### src/rtl/handshake_data_sync.sv
// rtl/handshake_data_sync.sv - 4-phase req/ack data synchronizer into the clk domain
// Only the request crosses through flops; the bus is sampled once req_s has settled.
module handshake_data_sync #(
   parameter int NUM_STAGES = 2,
   parameter int BUS_WIDTH  = 8
) (
   input  logic                 clk,
   input  logic                 rst_n,
   input  logic                 unsync_req,
   input  logic [BUS_WIDTH-1:0] unsync_bus,
   output logic [BUS_WIDTH-1:0] sync_bus,
   output logic                 enable_pulse,
   output logic                 ack,
   output logic                 busy
);

   typedef enum logic [1:0] {
      IDLE     = 2'd0,
      CAPTURE  = 2'd1,
      WAIT_LOW = 2'd2
   } state_e;

   state_e                state_q;
   state_e                state_d;
   logic [NUM_STAGES-1:0] sync_q;
   logic                  req_s;
   logic [BUS_WIDTH-1:0]  sync_bus_q;
   logic [BUS_WIDTH-1:0]  sync_bus_d;
   logic                  enable_pulse_q;
   logic                  enable_pulse_d;
   logic                  ack_q;
   logic                  ack_d;

   // Request synchronizer: the only logic that ever samples unsync_req.
   always_ff @(posedge clk or negedge rst_n) begin
      if (!rst_n) begin
         sync_q <= '0;
      end else begin
         sync_q <= {sync_q[NUM_STAGES-2:0], unsync_req};
      end
   end

   assign req_s = sync_q[NUM_STAGES-1];

   always_ff @(posedge clk or negedge rst_n) begin
      if (!rst_n) begin
         state_q        <= IDLE;
         sync_bus_q     <= '0;
         enable_pulse_q <= 1'b0;
         ack_q          <= 1'b0;
      end else begin
         state_q        <= state_d;
         sync_bus_q     <= sync_bus_d;
         enable_pulse_q <= enable_pulse_d;
         ack_q          <= ack_d;
      end
   end

   always_comb begin
      state_d = state_q;
      case (state_q)
         IDLE:     if (req_s) state_d = CAPTURE;
         CAPTURE:  state_d = WAIT_LOW;
         WAIT_LOW: if (!req_s) state_d = IDLE;
         default:  state_d = IDLE;
      endcase
   end

   // Next-value logic for the registered outputs; the bus is loaded only on capture.
   always_comb begin
      sync_bus_d     = sync_bus_q;
      enable_pulse_d = 1'b0;
      ack_d          = ack_q;
      case (state_q)
         IDLE: begin
            if (req_s) begin
               sync_bus_d     = unsync_bus;
               enable_pulse_d = 1'b1;
               ack_d          = 1'b1;
            end
         end
         CAPTURE: begin
            ack_d = 1'b1;
         end
         WAIT_LOW: begin
            if (!req_s) ack_d = 1'b0;
         end
         default: begin
            ack_d = 1'b0;
         end
      endcase
   end

   assign sync_bus     = sync_bus_q;
   assign enable_pulse = enable_pulse_q;
   assign ack          = ack_q;
   assign busy         = (state_q != IDLE);

endmodule

### config.mk
export PLATFORM = asap7
export DESIGN_NAME = handshake_data_sync
export DESIGN_NICKNAME = d
export VERILOG_FILES = /design/src/rtl/handshake_data_sync.sv
export SDC_FILE = /design/constraint.sdc
export NUM_CORES = 1
export LEC_CHECK = 0
export BUFFER_PORTS_ARGS = -buffer_cell BUFx2_ASAP7_75t_R
export CORE_UTILIZATION = 46
export CORNER = TC
export DETAILED_ROUTE_END_ITERATION = 6
export GPL_ROUTABILITY_DRIVEN = 1
export PLACE_DENSITY = 0.74
export SYNTH_ARGS = -nofsm -noshare
export SYNTH_HDL_FRONTEND = slang
export SYNTH_SLANG_ARGS = --single-unit
### constraint.sdc
# times in ps, capacitances in fF
create_clock -name clk -period 257 [get_ports clk]
set_clock_uncertainty 20 [all_clocks]
set_input_delay 12.85 -clock clk [delete_from_list [all_inputs] [get_ports clk]]
set_output_delay 12.85 -clock clk [all_outputs]
set_load 2 [all_outputs]
==> qor.yml, run 1 <==
status: "finished, final reports clean"
cts_setup_buffers: 0
grt_max_degree: 15
max_slew.worst_pin.slew_ps: 82.8
cts_resized: 0
multi_input_area_um2: 2.17
clock_path_buffers: 2
ant_nets: 0
slew_headroom_pct: 74.1
wl_m3_um: 83
m3_usage_pct: 9.85
grt_usage_pct: 5.16
drc: 0
grt_pass1_wl_um: 255
finalPower_mw: 0.268
fp.dieW_um: 6.32
cpMaxStageDelayCell: "DFFASRHQNx1"
seqCellArea_um2: 5.31
synth_cell_types: 14
syn_inst: 57
rsz0062_at_grt: "false"
cts_tree: "done"
cts_made_buffers: 3
avgSynthCellArea_um2: 0.151
yosys_warnings: 1
num_io_pins: 22
pwr_density_cell_nw_per_um2: 20400
cp.required_ps: 224
busiest_layer: "M3"
synth_area_um2: 8.60
antenna_cells: 0
ys_seq_elements: 14
fin_hold_ws_ps: 1.44
arrival_ps: 181
viasPerCell: 4.88
hpwl_um: 115
final_hold_viol_count: 0
fill_cells: 95
ir_drop_v: 0.00605
overflow: 0
cts_max_level: 1
drt_iter0_markers: 2
vias: 698
final_core_util_pct: 76.0
start_util_pct: 49.8
die_y_um: 6.32
fin_setup_tns_ps: 0
holdCritPathClass: "in -> reg"
fin_crit_ps: 214
clock_latency_ps: 41
p_leak_nw: 8.12
path_delay_family: "flip-flops"
final-setup-viol-count: 0
clock.fmax_ghz: 4.68
startpoint_type: "flip-flop"
synthTopCellsByArea: "DFFASRHQNx1 (62%), AO21x1 (9.2%), AND4x1 (8.3%)"
coreArea_um2: 17.3
drt_pass1_iterations: 2
totalWireLength_um: 167
fin_crit_sh_pct: 83.1
worst-setup-path-type: "reg -> out"
drv_slew: 0
use_m4_pct: 2.89
m2_usage_pct: 8.93
gp_congestion: 0.483
cp-end-kind: "output port"
layout-drive-gt1-share_pct: 46.0
area_delta_synth_final_pct: 52.7
ys_seq_area_share_pct: 61.7
die_area_um2: 40.0
crit_path_max_fanout: 10
clock-root-buffer: "BUFx2"
yosysTopAreaCellShare_pct: 61.7
cts.sinks: 14
yosysTopAreaCell: "DFFASRHQNx1"
clkTransAtPathRegs_ps: 23
drt-m2-wl_um: 56
maxCapViolations: 0
row_count: 15
grt_pass1_vias: 651
ctsHoldBuffers: 16
routed-wl-m4_um: 11
io_buffers: 21
wl_per_cell_um: 1.17
crit_buf_inv: 2
cp_slowest_stage_delay_ps: 67
path_cells: "BUFx3, NAND2x1, BUFx2"
nNetsFinal: 126
==> cell type report <==
cell class / count / share of cell area [%]
inverter: 16 / 5.99
multi-input combinational: 23 / 16.5
clock buffer: 3 / 1.66
tap: 30 / 6.66
tie: 14 / 4.66
timing repair buffer: 43 / 24.1
sequential: 14 / 40.4
==> metrics by stage <==
step | setup WS (ps) | cell area [um2] | std cells
floorplan | 65.7 | 9.17 | 70
CTS | 42.4 | 12.8 | 139
finish | 43.4 | 13.1 | 143
global route | 37.5 | 13.1 | 143
detailed placement | 51.5 | 11.5 | 120
global placement | 55.2 | 11.5 | 120
==> layout by cell type, fill, tap and decap left out, drive strengths merged <==
master and count:
INV 16, BUF 46, AND3 1, NAND2 1, OR4 1, OA21 3
DFFASRHQN 14, AND4 7, AO21 9, OR3 1, TIEHI 14
==> flip-flops by register name, indices dropped and copies added, names as in the netlist <==
name,flops
sync_bus,8
enable_pulse,1
state_q,2
ack,1
sync_q,2
==> worst min-delay path, stage by stage <==
cell    delay, ps
BUFx2          15
BUFx2          17
AND4x1         16
AO21x1         17
==> report_power, final <==
group	internal (mW)	total (mW)	switching (mW)	leakage, nW
registers	0.0973	0.107	0.00947	2.43
logic	0.0623	0.131	0.0686	5.49
clock network	0.0121	0.0305	0.0184	0.205
total	0.172	0.268	0.0964	8.12
==> cells in the mapped netlist <==
master,instances
AND3x1,1
AND4x1,7
AO21x1,9
BUFx2,2
BUFx6f,1
DFFASRHQNx1,14
INVx1,13
INVx2,2
INVx5,1
NAND2x1,1
OA21x2,3
OR3x1,1
OR4x1,1
TIEHIx1,1
==> cells by family (layout without fill, tap and decap cells) <==
kind of cell	count (synthesis)	after routing	share of synthesized area, %
AOI/OAI and AO/OA	12	12	12.7
and+or+nand+nor	11	11	12.5
buffers and inverters	19	62	12.5
DFF	14	14	61.7
other	1	14	0.508
==> routing by layer <==
layer  part of all wire [%]  vias up
M7                        0        -
M6                        0        0
M5                      9.0        0
M4                      6.6       17
M3                       50       43
M2                       34      359
M1                        -      279
==> final timing paths <==
path                       depth (start not counted)  slack [ps]     startpoint           to
setup / recovery                                   3          43     state_q[0]         busy
hold / removal                                     4           1  unsync_bus[7]  sync_bus[7]
setup reg to reg                                   4          49     state_q[0]  sync_bus[4]
hold reg to reg                                    1          26      sync_q[0]    sync_q[1]
max in group asynchronous                          5         183          rst_n    sync_q[0]
min in group asynchronous                          5          14          rst_n  sync_bus[1]
Power figures use the tool's default switching activity.
==> run 2: changes to the inputs <==
Settings changed: CORE_UTILIZATION 46 to 44.
Clock period 257 ps to 190 ps, I/O delays scaled along.
==> qor.yml, run 2 (synthesized netlist as in run 1, its figures left out) <==
worst-setup-path-type: "reg -> reg"
crit_path_max_fanout: 4  # -6
viasPerCell: 4.96  # +1.6%
cp_num_cells: 4  # +1
cp.required_ps: 208  # -16 ps
nNetsFinal: 135  # +7.1%
status: "finished with violations"
pwr_density_cell_nw_per_um2: 29800  # +46%
dpl-instance-area_um2: 11.8  # +3.3%
rr_worst_depth: 4  # unchanged
clkTransAtPathRegs_ps: 25  # +2 ps
die_area_um2: 41.2  # +3.1%
p_leak_nw: 10.2  # +25%
fin_crit_sh_pct: 106
antenna_cells: 0  # unchanged
busiest_layer: "M3"
fin_crit_ps: 201
totalWireLength_um: 208  # +25%
cp-end-kind: "flip-flop"
max_slew.worst_pin.slew_ps: 60.5  # -22.3 ps
drt_iter0_markers: 3  # +1
reg2reg_from: "state_q[1]"
cts.sinks: 14  # unchanged
fin_ws_ps: -11.2  # -54.7 ps
cp_slowest_stage_delay_ps: 70  # +3 ps
layout-drive-gt1-share_pct: 52.8  # +6.8 points
grt_usage_pct: 6.78  # +1.6 points
row_count: 16  # +1
start_util_pct: 45.5  # -4.3 points
drt-m2-wl_um: 66  # +18%
use_m4_pct: 2.53  # -0.36 points
startpoint_type: "flip-flop"
fin_hold_ws_ps: 8.41  # +6.97 ps
cts_max_level: 1  # unchanged
drc: 0  # unchanged
coreArea_um2: 18.9  # +9.4%
hpwl_um: 132  # +16%
vias: 769  # +10%
fp.dieW_um: 6.42  # +1.5%
arrival_ps: 219  # +38 ps
clock.fmax_ghz: 4.97
cts_made_buffers: 3  # unchanged
rrSetupSlack_ps: -11  # -60 ps
r2r-end: "sync_bus[0]"
largest_reg_flops: 8  # unchanged
ir_drop_v: 0.00972  # +61%
clock-root-buffer: "BUFx2"
die_y_um: 6.42  # +1.5%
ant_nets: 0  # unchanged
final_cell_mix: "BUFx2 (46), DFFASRHQNx1 (14), TIEHIx1 (14)"
violations: "negative setup slack"
rsz0062_at_grt: "true"
path_delay_family: "flip-flops"
maxCapViolations: 0  # unchanged
overflow: 0  # unchanged
m3_usage_pct: 14.9  # +5.0 points
routed-wl-m4_um: 20  # +82%
grt_pass1_vias: 764  # +17%
grt_pass1_wl_um: 352  # +38%
grt_max_degree: 15  # unchanged
finalPower_mw: 0.434  # +62%
io_buffers: 21  # unchanged
crit_start: "state_q[1]"
holdCritPathClass: "in -> async"
cpMaxStageDelayCell: "DFFASRHQNx1"
crit_buf_inv: 2  # unchanged
num_io_pins: 22  # unchanged
slew_headroom_pct: 81.1  # +7.0 points
path_cells: "INVx2, OR3x2, BUFx3, AO21x1"
area_delta_synth_final_pct: 69.3
crit_end: "sync_bus[0]"
cts_tree: "done"
final-setup-viol-count: 11  # +11
design_area_um2: 14.6  # +11%
clock_latency_ps: 42  # +2 ps
m2_usage_pct: 13.1  # +4.1 points
wl_m3_um: 107  # +29%
wl_per_cell_um: 1.34  # +15%
clock_path_buffers: 2  # unchanged
layout_commonest_cell: "BUFx2"
drt_pass1_iterations: 2  # unchanged
final_core_util_pct: 77.1  # +1.0 points
final_hold_viol_count: 0  # unchanged
gp_congestion: 0.467  # -3.4%
drv_slew: 0  # unchanged
-- run 2: layout make-up --
cell class              instances  area [um2]
clock buffers                   4       0.394
fillers                        86        4.33
inverters                      16       0.802
multi-input cells              23        2.25
flip-flops and latches         14        5.31
well taps                      32       0.933
tie cells                      14       0.612
repair buffers                 52        4.27
-- run 2: what timing repair did --
action	4_1_cts	5_1_grt
endpoints found under the setup margin	11	11
gates resized for setup	7	2
hold buffers	23	0
setup buffers	3	0
pin swaps	1	2
hold endpoints to repair	23	0
-- run 2: layer usage --
metal | up-vias | part of all wire (%)
M1 | 298 | -
M3 | 54 | 51
M6 | 0 | 0
M7 | - | 0
M4 | 15 | 9.6
M5 | 0 | 6.7
M2 | 402 | 32
-- run 2: worst min path at each step --
stage                     startpoint         to  slack, ps  depth (start not counted)
after detailed placement  unsync_req  sync_q[0]         -5                          1
after global routing           rst_n        ack         12                          5
after floorplan                rst_n        ack        -32                          0
final                          rst_n        ack          8                          5
after CTS                      rst_n        ack          8                          5
after global placement    unsync_req  sync_q[0]         -5                          1
-- run 2: worst min-delay path: cells and delay by family --
kind	cells	cell delay, ps
buffers and inverters	5	95
-- run 2: stage by stage --
| step | setup TNS [ps] | std cells | worst slack [ps] |
|---|---|---|---|
| after global placement | -32.5 | 125 | -7.47 |
| after detailed placement | -78.1 | 125 | -11.6 |
| final | -99.8 | 155 | -11.2 |
| after CTS | -86.3 | 155 | -9.61 |
| after global routing | -122 | 155 | -14.2 |
| after floorplan | 0 | 70 | 0.156 |
-- run 2: power by group --
group	internal, mW	switching (mW)
registers	0.132	0.0139
clock network	0.0337	0.0274
logic	0.121	0.106
==> run 3: changes to the inputs <==
Settings changed: PLACE_DENSITY 0.74 to 0.72, TNS_END_PERCENT from default to 30.
==> qor.yml, run 3 (synthesized netlist as in run 1, its figures left out) <==
multi_input_area_um2: 2.33  # +3.9%
crit_buf_inv: 2  # unchanged
rsz0062_at_grt: "true"
final_hold_viol_count: 0  # unchanged
clock.fmax_ghz: 5.03  # +1.2%
arrival_ps: 203  # -16 ps
wl_per_cell_um: 1.26  # -6.1%
holdCritPathClass: "in -> async"
fill_cells: 96  # +12%
area_delta_synth_final_pct: 66.6
pwr_density_cell_nw_per_um2: 28600  # -4.0%
design_area_um2: 14.3  # -1.6%
ir_drop_v: 0.0102  # +5.2%
cp_slowest_stage_delay_ps: 69  # about the same
num_io_pins: 22  # unchanged
maxCapViolations: 0  # unchanged
critical_path.most_common_cell: "BUFx6f"
clkTransAtPathRegs_ps: 24  # about the same
fin_crit_ps: 199  # -2.44 ps
drt_iter0_markers: 17  # +14
drc: 0  # unchanged
seqCellArea_um2: 5.31  # unchanged
fp.dieW_um: 6.42  # unchanged
cp-end-kind: "flip-flop"
violations: "negative setup slack"
grt_usage_pct: 6.21  # -0.57 points
grt_max_degree: 15  # unchanged
status: "finished with violations"
cp.required_ps: 195  # -13 ps
preCtsSetupSlack_ps: -13.0  # -1.33 ps
clock_latency_ps: 41  # about the same
clock-root-buffer: "BUFx2"
gp_congestion: 0.459  # -1.7%
die_y_um: 6.42  # unchanged
vias: 771  # +0.26%
start_util_pct: 45.5  # unchanged
cts_tree: "done"
path_delay_family: "flip-flops"
fin_crit_sh_pct: 105  # -1.3 points
grt_pass1_vias: 778  # +1.8%
cts_max_level: 1  # unchanged
largest_reg_flops: 8  # unchanged
worst-setup-path-type: "reg -> reg"
dpl-instance-area_um2: 11.7  # -1.2%
row_count: 16  # unchanged
fin_hold_ws_ps: 9.65  # +1.24 ps
p_leak_nw: 9.75  # -4.3%
viasPerCell: 5.01  # +0.91%
die_area_um2: 41.2  # unchanged
path_cells: "BUFx6f, BUFx6f, AND4x1, AO21x1"
hpwl_um: 114  # -14%
crit_path_max_fanout: 10  # +6
max_slew.worst_pin.slew_ps: 61.5  # +0.972 ps
io_buffers: 21  # unchanged
grt_pass1_wl_um: 319  # -9.4%
drv_slew: 0  # unchanged
overflow: 0  # unchanged
cpMaxStageDelayCell: "DFFASRHQNx1"
final_cell_mix: "BUFx2 (46), DFFASRHQNx1 (14), TIEHIx1 (14)"
clock_path_buffers: 2  # unchanged
ant_nets: 0  # unchanged
final-setup-viol-count: 10  # -1
antenna_cells: 0  # unchanged
layout_commonest_cell: "BUFx2"
coreArea_um2: 18.9  # unchanged
nNetsFinal: 135  # unchanged
totalWireLength_um: 194  # -6.7%
cts_made_buffers: 3  # unchanged
startpoint_type: "flip-flop"
drt_pass1_iterations: 2  # unchanged
slew_headroom_pct: 80.8  # -0.30 points
cts.sinks: 14  # unchanged
layout-drive-gt1-share_pct: 51.6  # -1.2 points
fin_ws_ps: -8.80  # +2.44 ps
run 3: changes by cell type in the layout (fill, tap and decap cells not counted):
| cell | change |
|---|---|
| BUFx6f | -1 |
| BUFx8 | -1 |
| OR3x1 | +1 |
run 3: area by class of cell:
type | count | share of cell area, %
clock buffer | 3 | 1.53
tap | 32 | 6.51
sequential | 14 | 37.0
multi-input combinational | 24 | 16.3
inverter | 16 | 5.60
tie | 14 | 4.27
timing repair buffer | 51 | 28.8
run 3: final timing paths:
| check | from | to | slack [ps] | cells past startpoint |
|---|---|---|---|---|
| setup / recovery | state_q[1] | sync_bus[5] | -9 | 4 |
| hold / removal | rst_n | sync_bus[0] | 10 | 5 |
| setup reg to reg | state_q[1] | sync_bus[5] | -9 | 4 |
| hold reg to reg | sync_q[0] | sync_q[1] | 29 | 1 |
| max in group asynchronous | rst_n | sync_q[0] | 120 | 5 |
| min in group clk | unsync_bus[4] | sync_bus[4] | 11 | 4 |
run 3: stage by stage:
stage | cells | setup TNS (ps) | util, % | total power [mW]
2_1_floorplan | 70 | 0 | - | 0.269
3_3_place_gp | 124 | -45.6 | 61.9 | 0.323
3_5_place_dp | 124 | -64.6 | 61.9 | 0.325
4_1_cts | 154 | -48.6 | 75.5 | 0.405
5_1_grt | 154 | -98.2 | 75.8 | 0.425
6_report | 154 | -65.5 | 75.8 | 0.410
run 3: layer usage:
layer	GRT usage (%)	wire length, um
M2	11.4	64
M3	13.3	100
M4	1.52	12
M5	4.14	16
M6	0	0
M7	0	0
run 3: power by group:
part | switching, mW | internal, mW | leakage [nW]
combinational | 0.105 | 0.118 | 7.12
sequential | 0.0134 | 0.132 | 2.43
clock | 0.0257 | 0.0164 | 0.205
run 3: worst register-to-register path, delay by kind of cell, from the launching register on:
family / cells / stage delay [ps]
AOI/OAI and AO/OA: 1 / 18
buffers and inverters: 2 / 44
DFF: 1 / 69
and+or+nand+nor: 1 / 31
run 3: what timing repair did:
action                                  4_1_cts  5_1_grt
endpoints found under the setup margin       11       11
cloned                                        1        0
pin swaps                                     1        1
resized for setup                             6        1
hold buffers                                 23        0
setup buffers                                 3        0
hold endpoints to repair                     23        0
